==> config.mk <==
export PLATFORM = asap7
export DESIGN_NAME = rv32i_lsu
export DESIGN_NICKNAME = d
export VERILOG_FILES = /design/src/rtl/rv32i_lsu_pkg.sv /design/src/rtl/rv32i_lsu_align.sv /design/src/rtl/rv32i_lsu.sv
export SDC_FILE = /design/constraint.sdc
export NUM_CORES = 1
export LEC_CHECK = 0
export ABC_CLOCK_PERIOD_IN_PS = 427
export CAP_MARGIN = 10
export CORE_AREA = 1 1 21.3 26.5
export CORNER = TC
export CTS_BUF_LIST = BUFx8_ASAP7_75t_R
export DETAILED_ROUTE_END_ITERATION = 7
export DIE_AREA = 0 0 22.3 27.5
export DONT_BUFFER_PORTS = 1
export MAX_ROUTING_LAYER = M5
export RECOVER_POWER = 25
export SLEW_MARGIN = 25
export SYNTH_ARGS = -nofsm -noshare
export SYNTH_HDL_FRONTEND = slang
export SYNTH_HIERARCHICAL = 1
export SYNTH_MINIMUM_KEEP_SIZE = 0
export SYNTH_SLANG_ARGS = --single-unit
==> constraint.sdc <==
# times in ps, capacitances in fF
create_clock -name clk -period 427 [get_ports clk]
set_input_delay 21.35 -clock clk [delete_from_list [all_inputs] [get_ports clk]]
set_output_delay 21.35 -clock clk [all_outputs]
set_load 1 [all_outputs]
==> src/rtl/rv32i_lsu_pkg.sv <==
// Shared types and constants for the RV32I load/store unit.
package rv32i_lsu_pkg;

    localparam int XLEN = 32;
    localparam int BE_W = 4;

    localparam logic [2:0] F3_LB  = 3'b000;
    localparam logic [2:0] F3_LH  = 3'b001;
    localparam logic [2:0] F3_LW  = 3'b010;
    localparam logic [2:0] F3_LBU = 3'b100;
    localparam logic [2:0] F3_LHU = 3'b101;
    localparam logic [2:0] F3_SB  = 3'b000;
    localparam logic [2:0] F3_SH  = 3'b001;
    localparam logic [2:0] F3_SW  = 3'b010;

    typedef enum logic [2:0] {
        ST_IDLE = 3'd0,
        ST_REQ  = 3'd1,
        ST_RESP = 3'd2,
        ST_WB   = 3'd3,
        ST_FIN  = 3'd4
    } lsu_state_e;

    // Stores accept only SB/SH/SW; loads add the unsigned byte/half forms.
    function automatic logic f3_legal(input logic store, input logic [2:0] f3);
        logic ok;
        case (f3)
            F3_LB, F3_LH, F3_LW: ok = 1'b1;
            F3_LBU, F3_LHU:      ok = !store;
            default:             ok = 1'b0;
        endcase
        return ok;
    endfunction

endpackage

==> src/rtl/rv32i_lsu_align.sv <==
// Byte-lane steering: store byte enables/data replication and load lane extract/extension.
module rv32i_lsu_align
    import rv32i_lsu_pkg::*;
(
    input  logic [2:0]      st_funct3_i,
    input  logic [1:0]      st_off_i,
    input  logic [XLEN-1:0] st_data_i,
    output logic [BE_W-1:0] st_be_o,
    output logic [XLEN-1:0] st_wdata_o,
    input  logic [2:0]      ld_funct3_i,
    input  logic [1:0]      ld_off_i,
    input  logic [XLEN-1:0] ld_data_i,
    output logic [XLEN-1:0] ld_val_o
);

    logic [7:0]  ld_byte_s;
    logic [15:0] ld_half_s;

    // Store lanes; misaligned halfwords/words are aligned down by ignoring low offset bits.
    always_comb begin
        st_be_o    = 4'b0000;
        st_wdata_o = 32'h0000_0000;
        case (st_funct3_i)
            F3_SB: begin
                st_be_o    = 4'b0001 << st_off_i;
                st_wdata_o = {4{st_data_i[7:0]}};
            end
            F3_SH: begin
                st_be_o    = 4'b0011 << {st_off_i[1], 1'b0};
                st_wdata_o = {2{st_data_i[15:0]}};
            end
            F3_SW: begin
                st_be_o    = 4'b1111;
                st_wdata_o = st_data_i;
            end
            default: begin
                st_be_o    = 4'b0000;
                st_wdata_o = 32'h0000_0000;
            end
        endcase
    end

    assign ld_byte_s = ld_data_i[{ld_off_i, 3'b000} +: 8];
    assign ld_half_s = ld_data_i[{ld_off_i[1], 4'b0000} +: 16];

    // Load lane extension.
    always_comb begin
        ld_val_o = 32'h0000_0000;
        case (ld_funct3_i)
            F3_LB:   ld_val_o = {{24{ld_byte_s[7]}}, ld_byte_s};
            F3_LH:   ld_val_o = {{16{ld_half_s[15]}}, ld_half_s};
            F3_LW:   ld_val_o = ld_data_i;
            F3_LBU:  ld_val_o = {24'h00_0000, ld_byte_s};
            F3_LHU:  ld_val_o = {16'h0000, ld_half_s};
            default: ld_val_o = 32'h0000_0000;
        endcase
    end

endmodule

==> src/rtl/rv32i_lsu.sv <==
// RV32I multi-cycle load/store unit: FSM, bus watchdog and registered outputs.
// Optional RV32I_LSU_MISALIGN_TRAP_EN traps misaligned halfword/word accesses.
module rv32i_lsu
    import rv32i_lsu_pkg::*;
#(
    parameter int TIMEOUT_CYCLES = 255
) (
    input  logic            clk,
    input  logic            rst_n,
    input  logic            start,
    input  logic            is_store,
    input  logic [2:0]      funct3,
    input  logic [XLEN-1:0] rs1_val,
    input  logic [XLEN-1:0] rs2_val,
    input  logic [XLEN-1:0] imm,
    input  logic [4:0]      rd,
    output logic            mem_req,
    output logic            mem_we,
    output logic [XLEN-1:0] mem_addr,
    output logic [BE_W-1:0] mem_be,
    output logic [XLEN-1:0] mem_wdata,
    input  logic            mem_gnt,
    input  logic            mem_rvalid,
    input  logic [XLEN-1:0] mem_rdata,
    output logic [XLEN-1:0] wb_data,
    output logic [4:0]      wb_rd,
    output logic            wb_en,
    output logic            busy,
    output logic            done,
    output logic            err
);

    localparam logic [31:0] TO_LAST = 32'(TIMEOUT_CYCLES - 1);

    lsu_state_e      state_q;
    logic [31:0]     cnt_q;
    logic [1:0]      off_q;
    logic [2:0]      f3_q;
    logic            store_q;
    logic            mem_req_q, mem_we_q, wb_en_q, busy_q, done_q, err_q;
    logic [XLEN-1:0] mem_addr_q, mem_wdata_q, wb_data_q;
    logic [BE_W-1:0] mem_be_q;
    logic [4:0]      rd_q;

    logic [XLEN-1:0] ea_s, st_wdata_s, ld_val_s;
    logic [BE_W-1:0] st_be_s;
    logic            trap_s, bad_s, timeout_s;

    assign ea_s = rs1_val + imm;

`ifdef RV32I_LSU_MISALIGN_TRAP_EN
    assign trap_s = ((funct3[1:0] == 2'b01) && ea_s[0]) ||
                    ((funct3[1:0] == 2'b10) && (ea_s[1:0] != 2'b00));
`else
    assign trap_s = 1'b0;
`endif

    assign bad_s     = !f3_legal(is_store, funct3) || trap_s;
    assign timeout_s = (TIMEOUT_CYCLES != 0) && (cnt_q == TO_LAST);

    rv32i_lsu_align u_align (
        .st_funct3_i (funct3),
        .st_off_i    (ea_s[1:0]),
        .st_data_i   (rs2_val),
        .st_be_o     (st_be_s),
        .st_wdata_o  (st_wdata_s),
        .ld_funct3_i (f3_q),
        .ld_off_i    (off_q),
        .ld_data_i   (mem_rdata),
        .ld_val_o    (ld_val_s)
    );

    // Access sequencer; every output is a register updated alongside the state.
    always_ff @(posedge clk or negedge rst_n) begin
        if (!rst_n) begin
            state_q     <= ST_IDLE;
            cnt_q       <= 32'd0;
            off_q       <= 2'b00;
            f3_q        <= 3'b000;
            store_q     <= 1'b0;
            rd_q        <= 5'd0;
            mem_req_q   <= 1'b0;
            mem_we_q    <= 1'b0;
            mem_addr_q  <= 32'd0;
            mem_be_q    <= 4'b0000;
            mem_wdata_q <= 32'd0;
            wb_data_q   <= 32'd0;
            wb_en_q     <= 1'b0;
            busy_q      <= 1'b0;
            done_q      <= 1'b0;
            err_q       <= 1'b0;
        end else begin
            done_q  <= 1'b0;
            err_q   <= 1'b0;
            wb_en_q <= 1'b0;
            case (state_q)
                ST_IDLE: begin
                    if (start) begin
                        off_q       <= ea_s[1:0];
                        f3_q        <= funct3;
                        store_q     <= is_store;
                        rd_q        <= rd;
                        mem_we_q    <= is_store;
                        mem_addr_q  <= {ea_s[31:2], 2'b00};
                        mem_be_q    <= st_be_s;
                        mem_wdata_q <= st_wdata_s;
                        cnt_q       <= 32'd0;
                        busy_q      <= 1'b1;
                        if (bad_s) begin
                            state_q <= ST_FIN;
                            done_q  <= 1'b1;
                            err_q   <= 1'b1;
                        end else begin
                            state_q   <= ST_REQ;
                            mem_req_q <= 1'b1;
                        end
                    end else begin
                        state_q <= ST_IDLE;
                    end
                end
                ST_REQ: begin
                    cnt_q <= cnt_q + 32'd1;
                    if (mem_gnt) begin
                        mem_req_q <= 1'b0;
                        if (store_q) begin
                            state_q <= ST_FIN;
                            done_q  <= 1'b1;
                        end else begin
                            state_q <= ST_RESP;
                        end
                    end else if (timeout_s) begin
                        mem_req_q <= 1'b0;
                        state_q   <= ST_FIN;
                        done_q    <= 1'b1;
                        err_q     <= 1'b1;
                    end else begin
                        state_q <= ST_REQ;
                    end
                end
                ST_RESP: begin
                    cnt_q <= cnt_q + 32'd1;
                    if (mem_rvalid) begin
                        wb_data_q <= ld_val_s;
                        wb_en_q   <= (rd_q != 5'd0);
                        done_q    <= 1'b1;
                        state_q   <= ST_WB;
                    end else if (timeout_s) begin
                        state_q <= ST_FIN;
                        done_q  <= 1'b1;
                        err_q   <= 1'b1;
                    end else begin
                        state_q <= ST_RESP;
                    end
                end
                ST_WB, ST_FIN: begin
                    state_q <= ST_IDLE;
                    busy_q  <= 1'b0;
                end
                default: begin
                    state_q   <= ST_IDLE;
                    busy_q    <= 1'b0;
                    mem_req_q <= 1'b0;
                end
            endcase
        end
    end

    assign mem_req   = mem_req_q;
    assign mem_we    = mem_we_q;
    assign mem_addr  = mem_addr_q;
    assign mem_be    = mem_be_q;
    assign mem_wdata = mem_wdata_q;
    assign wb_data   = wb_data_q;
    assign wb_rd     = rd_q;
    assign wb_en     = wb_en_q;
    assign busy      = busy_q;
    assign done      = done_q;
    assign err       = err_q;

endmodule

==> results.md, run 1 <==
Detailed routing:
- After detailed routing, the total wire length is 4.05 mm.
- Dividing the detail-routed via count by the number of cells gives 7.11.
- After detailed routing, the average wire length per cell comes to 2.48 µm.
- The number of nets with antenna violations after routing is 0.
- The number of design-rule violations left by the first detailed-router iteration is 317.
- In the routed design, unresolved DRC markers number 0.
- The number of vias after detailed routing is 11625.
- The number of iterations in the first detailed-routing pass is 4.

Timing:
- The count of final max-slew check failures came to 55.
- The final worst clock skew is 4.67 ps.
- The hold violation count in the final report is 0.
- The minimum clock period is 395 ps.
- The remaining max-slew budget at the tightest pin is -6.47%.
- After routing, the total negative slack on setup checks comes to 0 ps.
- The fmax is 2530 MHz.
- The worst path uses 92.5% of the clock period.
- The setup violation total in the final timing report is 0.
- The transition at the pin with the smallest max-transition slack is 341 ps.
- Hold timing on the final database bottoms out at a slack of 5.42 ps.
- Setup repair after global routing left no endpoint under its margin.

Floorplanning:
- The area of the core is 514 µm².
- The die is 22.3 µm wide.
- The initial utilization of the core area, before any placement, comes to 29.6%.
- The vertical extent of the die is 27.5 µm.
- The die covers 613 µm².
- After floorplanning, the core was divided into 94 placement rows.
- The number of placed I/O pins is 253.

Logic synthesis:
- In the synthesized netlist the dominant register cell turns out to be DFFASRHQNx1.
- The most area-hungry cell type in the Yosys netlist is DFFASRHQNx1.
- After technology mapping, the gate count stands at 1176.
- After Yosys synthesis, and, or, nand and nor cells account for 21.8% of the synthesized area.
- The sequential element share of the synthesized area is 37.2%.
- The number of warnings issued by yosys is 33.
- The top cell type by area accounts for 37.2% of the synthesized area.
- In the post-synthesis netlist, the cell with the most instances is AO21x1.
- The compound-gate portion of the synthesized area is 24.6%.
- The post-synthesis average cell area is 0.129 µm².
- Ranked by instance count, the synthesized netlist is headed by AO21x1, INVx1, DFFASRHQNx1.
- The number of distinct library cells after synthesis is 39.
- By area, the combinational part of the netlist is dominated by compound AO/OA/AOI/OAI gates.
- In the synthesized netlist the async set-or-reset flop fraction comes to 100%.
- The synthesized flop and latch total is 149.
- Yosys attributes the largest share of cell area to DFFASRHQNx1, AO21x1, AND2x2.
- The synthesized-area fraction occupied by adder cells is 2.21%.
- The area share of xor/xnor cells in the synthesized design is 6.65%.
- The post-synthesis instance area is 152 µm².

Setup path:
- STA classifies the critical path endpoint as a register.
- On the critical path the largest part of the delay comes from simple AND/OR/NAND/NOR gates.
- The setup path with the least slack is of type register to register.
- The signal on the critical path passes through AND4x1 > AND5x1 > AND5x1 > NAND2x1 > OR5x1 > NAND2x1 > AND4x1 > BUFx2 > OA21x2.
- The number of buffers and inverters on the critical path is 1.
- The data arrival time of the worst path is 442 ps.
- In this design, the stage delay of the slowest critical-path cell is 77 ps.
- In this run the worst path has a maximum fanout of 8.
- STA classifies the critical path startpoint as a register.
- The worst endpoint required time is 474 ps.
- The standard cell with the maximum stage delay on the critical path is DFFASRHQNx1.

Clock tree:
- Counting along the longest clock path gives a buffer depth of 2.
- The clock root buffer master is BUFx8.
- The clock net sink count is 149.
- The total clock buffers created by CTS is 17.
- The CTS H-tree depth is 4.
- The clock slew at the register clock pins of the worst setup and hold paths is 17 ps.
- The clock tree from TritonCTS is done.
- The later pin in the worst-skew pair is clocked with a latency of 65 ps.

Finish:
- The final standard cell utilization of the core is 34.1%.
- The finished layout cell area is 175 µm².
- The net count of the finished layout is 1576.
- 0 antenna diodes ended up in the layout.
- The area growth from synthesis to final layout is 15.3%.
- The fraction of layout cells with a size suffix above 1 is 36.4%.

Placement:
- Summing all placed instances gives a cell area of 162 µm².
- The count of buffers from port buffering is 0.
- Summed over all nets, the half-perimeter wirelength after detailed placement is 2.92 mm.
- The placer's final routability congestion estimate is 0.602.

Power:
- The worst ir drop on vdd is 3500 µV.
- The static leakage power is 124 nW.
- Dividing total power by cell area gives a power density of 11200 nW/µm².

Outcome:
- The flow ran to the end, but the final reports show violations.
- The checks that failed: slew limit.

Job:
- Across the run, the number of max-cap violations was 0.

Global routing:
- The pin count of the biggest net entering global routing is 143.
- The wire length of the first global-routing pass is 6.01 mm.
- Global routing consumed, over all layers together, 10.2% of the routing resources.
- Summed over all layers, the global routing overflow is 0.
- The via count of the first global-routing pass was 10740.

Min path:
- The worst hold path belongs to the class input pin to register.
==> cell families after synthesis <==
family | count (synthesis)
buf+inv | 220
compound gates | 348
flops | 149
other cells | 2
fa+ha+maj | 25
simple gates | 369
xor+xnor | 63
==> per-layer routing <==
layer	global-route usage [%]	routed length [µm]	vias to the layer above
M7	-	0	-
M6	-	0	0
M5	2.65	170	0
M4	3.78	473	132
M3	16.6	2020	725
M2	15.2	1380	6418
M1	-	-	4350
==> through the flow <==
stage          worst slack [ps]  power, mW  std cells
3_5_place_dp               40.7       1.57       1479
4_1_cts                    31.7       1.96       1627
2_1_floorplan              3.37       1.47       1325
5_1_grt                    20.4       2.04       1634
3_3_place_gp               43.1       1.57       1479
6_report                   31.9       1.96       1634
==> area by class of cell <==
| class | count | area (µm²) |
|---|---|---|
| tap | 188 | 5.48 |
| clock buffer | 19 | 3.32 |
| sequential | 149 | 56.5 |
| tie | 151 | 6.60 |
| clock inverter | 13 | 0.816 |
| inverter | 168 | 7.35 |
| multi-input combinational | 805 | 83.9 |
| timing repair buffer | 141 | 11.1 |
| fill | 2442 | 339 |
==> path summary, 6_finish.rpt <==
path,start,depth (start not counted),slack [ps],end
worst max register to register,cnt_q[23],9,32,mem_req
worst max-delay path,cnt_q[23],9,32,mem_req
worst min-delay path,funct3[1],3,5,mem_be[3]
max in group asynchronous,rst_n,7,65,mem_addr[27]
worst min register to register,mem_wdata[19],2,74,mem_wdata[19]
min in group asynchronous,rst_n,5,21,wb_data[26]
==> worst reg2reg max path: stages (launching register included) <==
cell	delay (ps)
DFFASRHQNx1	77
AND4x1	38
AND5x1	42
AND5x1	42
NAND2x1	10
OR5x1	73
NAND2x1	26
AND4x1	32
BUFx2	18
OA21x2	19
==> state kept, by name, indices dropped and copies added (netlist names), 2 cells and up <==
| name | cells |
|---|---|
| cnt_q | 32 |
| f3_q | 3 |
| mem_addr | 30 |
| mem_be | 4 |
| mem_wdata | 32 |
| off_q | 2 |
| state_q | 3 |
| wb_data | 32 |
| wb_rd | 5 |
==> power by group <==
| group | internal (mW) | total [mW] | switching, mW |
|---|---|---|---|
| clock network | 0.159 | 0.318 | 0.159 |
| logic | 0.484 | 0.987 | 0.503 |
| registers | 0.582 | 0.651 | 0.0693 |
| total | 1.22 | 1.96 | 0.731 |
==> cell usage in the layout (no fill, tap or decap), types with 2 or more instances in the layout <==
cell         instances
AO21x1             176
AO222x2             16
BUFx8               19
DFFASRHQNx1        149
TIEHIx1            149
AO31x2               3
INVx2                5
OR4x1               14
INVx4                2
OR5x1                7
AND4x1              12
AND2x2             137
BUFx2              122
NOR2x1              50
XOR2x2              52
OA21x2              57
BUFx3               14
OR3x1               22
AO221x1             29
BUFx6f               4
AO211x2              3
NAND2x1             42
AO32x1              12
AO22x1               4
OAI21x1             11
OA211x2             11
XNOR2x2             11
AND5x1               3
MAJx2               24
AND3x1              38
OAI22x1              2
OR2x2               40
INVx1              172
AOI21x1             22
TIELOx1              2
==> timing repair <==
item	4_1_cts	5_1_grt
hold buffers	116	4
hold endpoints to repair	232	14
setup buffers	0	0
(Power assumes the default switching activity.)
==> run 2: changes to the inputs <==
--- a/config.mk
+++ b/config.mk
@@ -7,13 +7,13 @@
 export LEC_CHECK = 0
 export ABC_CLOCK_PERIOD_IN_PS = 427
 export CAP_MARGIN = 10
-export CORE_AREA = 1 1 21.3 26.5
+export CORE_AREA = 1 1 15.6 19.4
 export CORNER = TC
-export CTS_BUF_LIST = BUFx8_ASAP7_75t_R
 export DETAILED_ROUTE_END_ITERATION = 7
-export DIE_AREA = 0 0 22.3 27.5
+export DIE_AREA = 0 0 16.6 20.4
 export DONT_BUFFER_PORTS = 1
 export MAX_ROUTING_LAYER = M5
+export PLACE_DENSITY = 0.78
 export RECOVER_POWER = 25
 export SLEW_MARGIN = 25
 export SYNTH_ARGS = -nofsm -noshare
==> results.md, run 2 (synthesized netlist as in run 1, its figures left out) <==
Outcome:
- Result of the run: complete, but fails checks (unchanged).
- Failing checks: slew limit (unchanged).

Job:
- The number of max-cap violations is 0 (unchanged).

Finish:
- The net count of the finished layout is 1730 (was 1576).
- The most common library cell in the layout ignoring fill and taps is BUFx2 (was AO21x1).
- The area growth from synthesis to final layout is 22.2% (was 15.3%).
- Commonest cells after routing, fill and taps aside: BUFx2, AO21x1, INVx1, DFFASRHQNx1, TIEHIx1 (was AO21x1, INVx1, DFFASRHQNx1, TIEHIx1, AND2x2).
- The finished layout cell area is 186 µm² (was 175 µm²).
- The fraction of layout cells with a size suffix above 1 is 42.7% (was 36.4%).
- The final antenna diode count is 0 (unchanged).

Timing:
- The minimum clock period is 412 ps (was 395 ps).
- The final worst clock skew came to 6.01 ps (was 4.67 ps).
- RSZ-0062 raised after global routing: false (unchanged).
- The setup total negative slack is 0 ps (unchanged).
- The share of the clock period used by the worst path after layout is 96.6% (was 92.5%).
- The count of final max-slew check failures is 97 (was 55).
- The fmax is 2420 MHz (was 2530 MHz).
- The setup violation total in the final timing report came to 0 (unchanged).
- The hold violation count in the final report is 0 (unchanged).
- The transition at the pin with the smallest max-transition slack is 431 ps (was 341 ps).
- The remaining max-slew budget at the tightest pin is -34.8% (was -6.47%).

Clock tree:
- The total of hold buffers inserted after clock tree synthesis is 271 (was 116).
- The CTS H-tree depth is 4 (unchanged).
- The later-pin clock latency in the skew report came to 85 ps (was 65 ps).
- The clock root buffer master is BUFx4 (was BUFx8).
- The buffer levels on the longest clock path came to 2 (unchanged).
- The total clock buffers created by CTS is 17 (unchanged).
- The clock net sink count is 149 (unchanged).
- The clock slew at the register clock pins of the worst setup and hold paths is 15 ps (was 17 ps).
- The number of setup buffers added after CTS is 0 (unchanged).
- The clock tree from TritonCTS is done (unchanged).

Detailed routing:
- The wire length reported by the detailed router is 3.73 mm (was 4.05 mm).
- The number of vias after detailed routing was 12507 (was 11625).
- The DRC violations left was 0 (unchanged).
- The M3 wirelength from detailed routing is 1.95 mm (was 2.02 mm).
- The number of iterations in the first detailed-routing pass came to 6 (was 4).
- The number of design-rule violations left by the first detailed-router iteration is 352 (was 317).
- The highest metal layer used by the detailed router is M5 (unchanged).
- The number of nets with antenna violations after routing came to 0 (unchanged).
- The mean number of vias per cell is 7.22 (was 7.11).
- The total M4 wirelength after detailed routing is 488 µm (was 473 µm).
- The average wire per cell in the routed design came to 2.15 µm (was 2.48 µm).
- The routed length on M2 is 1.11 mm (was 1.38 mm).

Floorplanning:
- The vertical extent of the die is 20.4 µm (was 27.5 µm).
- The total number of placement rows is 67 (was 94).
- The floorplan die area is 339 µm² (was 613 µm²).
- The number of placed I/O pins was 253 (unchanged).
- The area of the core is 263 µm² (was 514 µm²).
- The initial core utilization was 57.8% (was 29.6%).
- The die width is 16.6 µm (was 22.3 µm).

Setup path:
- The number of buffer and inverter stages on the critical path came to 2 (was 1).
- The internal reg-to-reg setup slack came to 15 ps (was 32 ps).
- The sort of element at the start of the critical path was a register (unchanged).
- The data arrival time of the worst path is 478 ps (was 442 ps).
- The endpoint of the worst register-to-register path is mem_req (unchanged).
- The count of cells along the worst register-to-register path is 10 (was 9).
- The kind of capture point of the worst setup path is a register (unchanged).
- The reg-to-reg startpoint was cnt_q[23] (unchanged).
- The worst endpoint required time is 492 ps (was 474 ps).
- The worst stage delay on the critical path is 76 ps (was 77 ps).
- Series of cell instances along the critical path: AND4x1 > AND5x1 > AND5x1 > NAND2x1 > OR5x1 > NAND2x1 > AND4x1 > BUFx2 > OA21x2 > BUFx2 (was AND4x1 > AND5x1 > AND5x1 > NAND2x1 > OR5x1 > NAND2x1 > AND4x1 > BUFx2 > OA21x2).
- The largest fanout on the critical path is 8 (unchanged).
- The standard cell with the maximum stage delay on the critical path is DFFASRHQNx1 (unchanged).
- The start-to-end type of the worst setup path was register to register (unchanged).
- The kind of cell adding the most delay to the critical path is simple AND/OR/NAND/NOR gates (unchanged).

Power:
- The worst ir drop on vdd was 4810 µV (was 3500 µV).
- The post-route total power is 2.15 mW (was 1.96 mW).
- The power per standard cell area was 11600 nW/µm² (was 11200 nW/µm²).
- The static leakage power is 137 nW (was 124 nW).

Placement:
- The placer's final routability congestion estimate is 0.620 (was 0.602).
- The count of buffers from port buffering is 0 (unchanged).
- The post-detailed-placement cell area is 160 µm² (was 162 µm²).
- The placed wire-length estimate was 2.53 mm (was 2.92 mm).

Global routing:
- The wire length of the first global-routing pass is 5.75 mm (was 6.01 mm).
- The global-route usage over all layers is 17.0% (was 10.2%).
- The pin count of the biggest net entering global routing is 97 (was 143).
- The residual overflow from global routing was 0 (unchanged).
- The via count of the first global-routing pass is 11747 (was 10740).

Min path:
- The class of the tightest hold or removal check was input pin to register (unchanged).
- The end point of the worst hold path is mem_wdata[8] (was mem_be[3]).
- The hold-critical path depth was 5 (was 3).
- The startpoint of the most critical hold path is rs2_val[8] (was funct3[1]).
## run 2: metal layers
layer,global-route usage (%),vias to the layer above
M1,-,4657
M2,24.8,6665
M3,29.3,1005
M4,5.38,180
M5,4.02,0
M6,-,0
M7,-,-
## run 2: worst max path at each step
stage                     slack, ps  depth (start not counted)        end      start
after detailed placement         31                          8  cnt_q[26]   cnt_q[1]
final                            15                         10    mem_req  cnt_q[23]
after CTS                        17                         10    mem_req  cnt_q[23]
after global routing              4                         10    mem_req  cnt_q[23]
after floorplan                   3                          9  cnt_q[26]   cnt_q[1]
after global placement           35                          8  cnt_q[26]   cnt_q[1]
## run 2: final cells by class
type                            instances  area [µm²]
Inverter                              168        7.35
Clock inverter                          8       0.729
Tie cell                              151        6.60
Tap cell                              134        3.91
Multi-Input combinational cell        805        83.9
Sequential cell                       149        56.5
Timing Repair Buffer                  295        22.0
Fill cell                            1290        77.2
Clock buffer                           23        4.56
## run 2: worst min-delay path: cells and delay by family
family | cells | cell delay (ps)
AOI/OAI and AO/OA | 2 | 29
and+or+nand+nor | 2 | 35
buffers and inverters | 1 | 18
## run 2: through the flow
step,util [%],setup WS (ps),instances,hold slack (ps)
floorplan,-,3.37,1325,0.187
global placement,60.9,34.5,1424,2.93
detailed placement,60.9,31.4,1424,2.20
CTS,70.5,17.5,1726,0.0761
global route,70.6,3.52,1733,0.144
finish,70.6,14.5,1733,4.50
## run 2: where the power goes
part | internal (mW) | total, mW | switching, mW
Combinational | 0.561 | 1.09 | 0.531
Sequential | 0.583 | 0.654 | 0.0713
Clock | 0.229 | 0.401 | 0.172
Total | 1.37 | 2.15 | 0.774
==> run 3: changes to the inputs <==
--- a/config.mk
+++ b/config.mk
@@ -14,7 +14,7 @@
 export DONT_BUFFER_PORTS = 1
 export MAX_ROUTING_LAYER = M5
 export PLACE_DENSITY = 0.78
-export RECOVER_POWER = 25
+export RECOVER_POWER = 50
 export SLEW_MARGIN = 25
 export SYNTH_ARGS = -nofsm -noshare
 export SYNTH_HDL_FRONTEND = slang
==> results.md, run 3 (synthesized netlist as in run 1, its figures left out) <==
Timing:
- The transition at the pin with the smallest max-transition slack is 431 ps (unchanged).
- The hold violation count in the final report is 0 (unchanged).
- The count of final max-slew check failures is 97 (unchanged).
- The setup violation total in the final timing report was 0 (unchanged).
- The fmax is 2420 MHz (about the same).
- The share of the clock period used by the worst path after layout came to 96.8% (was 96.6%).
- The final worst clock skew is 6.11 ps (was 6.01 ps).
- The post-layout worst setup margin is 13.9 ps (was 14.5 ps).
- The minimum clock period is 413 ps (was 412 ps).
- The setup total negative slack was 0 ps (unchanged).
- RSZ-0062 raised after global routing: false (unchanged).
- The remaining max-slew budget at the tightest pin is -34.8% (unchanged).

Finish:
- The area growth from synthesis to final layout came to 22.2% (about the same).
- The most common library cell in the layout ignoring fill and taps is BUFx2 (unchanged).
- The fraction of layout cells with a size suffix above 1 is 42.7% (unchanged).
- The final antenna diode count is 0 (unchanged).
- The final standard cell utilization of the core is 70.6% (about the same).
- The multi-input logic area is 83.9 µm² (unchanged).
- The net count of the finished layout came to 1730 (unchanged).
- The filler cell count was 1291 (was 1290).
- The number of standard cells in the final layout excluding fillers is 1733 (unchanged).
- The combined flip-flop and latch cell area is 56.5 µm² (unchanged).
- Commonest cells after routing, fill and taps aside: BUFx2, AO21x1, INVx1, DFFASRHQNx1, TIEHIx1 (unchanged).

Floorplanning:
- The total number of placement rows came to 67 (unchanged).
- The initial core utilization came to 57.8% (unchanged).
- The vertical extent of the die came to 20.4 µm (unchanged).
- The floorplan die area is 339 µm² (unchanged).
- The die width is 16.6 µm (unchanged).
- The area of the core is 263 µm² (unchanged).
- The number of placed I/O pins came to 253 (unchanged).

Global routing:
- The global-route usage over all layers is 17.0% (unchanged).
- The residual overflow from global routing is 0 (unchanged).
- The wire length of the first global-routing pass is 5.75 mm (unchanged).
- The pin count of the biggest net entering global routing came to 97 (unchanged).
- The via count of the first global-routing pass is 11747 (unchanged).

Setup path:
- The kind of cell adding the most delay to the critical path is simple AND/OR/NAND/NOR gates (unchanged).
- The kind of capture point of the worst setup path is a register (unchanged).
- The sort of element at the start of the critical path is a register (unchanged).
- The standard cell with the maximum stage delay on the critical path is DFFASRHQNx1 (unchanged).
- The worst endpoint required time is 492 ps (about the same).
- The number of buffer and inverter stages on the critical path was 2 (unchanged).
- The start-to-end type of the worst setup path is register to register (unchanged).
- Series of cell instances along the critical path: AND4x1 > AND5x1 > AND5x1 > NAND2x1 > OR5x1 > NAND2x1 > AND4x1 > BUFx2 > OA21x2 > BUFx2 (unchanged).
- The largest fanout on the critical path is 8 (unchanged).
- The worst stage delay on the critical path is 76 ps (about the same).
- The data arrival time of the worst path is 479 ps (was 478 ps).

Detailed routing:
- The number of iterations in the first detailed-routing pass is 6 (unchanged).
- The mean number of vias per cell is 7.21 (was 7.22).
- The M3 wirelength from detailed routing is 1.94 mm (was 1.95 mm).
- The number of vias after detailed routing is 12493 (was 12507).
- The DRC violations left is 0 (unchanged).
- The routed length on M2 is 1.11 mm (about the same).
- The total M4 wirelength after detailed routing is 489 µm (was 488 µm).
- The number of nets with antenna violations after routing is 0 (unchanged).
- The wire length reported by the detailed router is 3.73 mm (about the same).
- The average wire per cell in the routed design was 2.15 µm (about the same).
- The number of design-rule violations left by the first detailed-router iteration is 351 (was 352).

Clock tree:
- The total of hold buffers inserted after clock tree synthesis is 271 (unchanged).
- The clock slew at the register clock pins of the worst setup and hold paths is 15 ps (about the same).
- The clock tree from TritonCTS was done (unchanged).
- The clock root buffer master is BUFx4 (unchanged).
- The number of setup buffers added after CTS is 0 (unchanged).
- The clock net sink count came to 149 (unchanged).
- The later-pin clock latency in the skew report came to 85 ps (about the same).
- The buffer levels on the longest clock path is 2 (unchanged).
- The total clock buffers created by CTS is 17 (unchanged).
- The CTS H-tree depth is 4 (unchanged).

Power:
- The static leakage power is 137 nW (about the same).
- The cell-internal power is 1.37 mW (about the same).
- The switching part of the total power was 36.0% (about the same).
- The power per standard cell area is 11600 nW/µm² (about the same).
- The worst ir drop on vdd is 4800 µV (was 4810 µV).
- The clock group share of total power is 18.7% (about the same).
- The post-route total power is 2.15 mW (about the same).
- The relative contribution of combinational cells to total power came to 50.8% (was 50.9%).
- The total net switching power was 0.774 mW (about the same).
- The portion of total power attributed to sequential cells is 30.5% (was 30.4%).

Placement:
- The count of buffers from port buffering is 0 (unchanged).
- The number of placed instances, taps included is 1424 (unchanged).
- The placer's final routability congestion estimate is 0.620 (unchanged).
- The placed wire-length estimate came to 2.53 mm (unchanged).
- The worst setup timing slack at the placement stage is 31.4 ps (unchanged).

Outcome:
- Result of the run: complete, but fails checks (unchanged).
- Failing checks: slew limit (unchanged).

Job:
- The number of max-cap violations is 0 (unchanged).

Min path:
- The class of the tightest hold or removal check is input pin to register (unchanged).
[run 3: final timing paths]
kind / depth (start not counted) / slack [ps] / start / end
worst min-delay path: 5 / 4 / rs2_val[8] / mem_wdata[8]
worst max register to register: 10 / 14 / cnt_q[23] / mem_req
worst max-delay path: 10 / 14 / cnt_q[23] / mem_req
min in group asynchronous: 5 / 55 / rst_n / mem_addr[31]
worst min register to register: 2 / 74 / mem_wdata[20] / mem_wdata[20]
max in group asynchronous: 5 / 236 / rst_n / mem_req
[run 3: final cells by class]
class / count / area share [%]
multi-input cells: 805 / 45.2
flip-flops and latches: 149 / 30.4
repair buffers: 295 / 11.9
inverters: 168 / 3.96
tie cells: 151 / 3.56
clock buffers: 23 / 2.46
well taps: 134 / 2.11
clock inverters: 8 / 0.393
[run 3: power groups by stage]
stage / combinational (mW) / clock, mW / sequential (mW)
floorplan: 0.814 / 0 / 0.653
global placement: 0.887 / 0 / 0.658
detailed placement: 0.894 / 0 / 0.659
CTS: 1.07 / 0.403 / 0.652
global route: 1.14 / 0.417 / 0.661
finish: 1.09 / 0.401 / 0.654
[run 3: per-stage QoR]
| stage | instance area, µm² | hold WS [ps] |
|---|---|---|
| 3_3_place_gp | 160 | 2.93 |
| 6_report | 186 | 4.38 |
| 2_1_floorplan | 158 | 0.187 |
| 5_1_grt | 186 | 0.144 |
| 3_5_place_dp | 160 | 2.20 |
| 4_1_cts | 185 | 0.0761 |
[run 3: metal layers]
layer  up-vias  share of wire, %  GRT usage, %
M1        4657                 -             -
M2        6660                30          24.8
M3         997                52          29.3
M4         179                13          5.38
M5           0               4.8          4.02
M6           0                 0             -
M7           -                 0             -
[run 3: worst min-delay path: cells and delay by family]
kind | cells | cell delay (ps)
AOI/OAI and AO/OA | 2 | 29
buffers and inverters | 1 | 18
and+or+nand+nor | 2 | 35
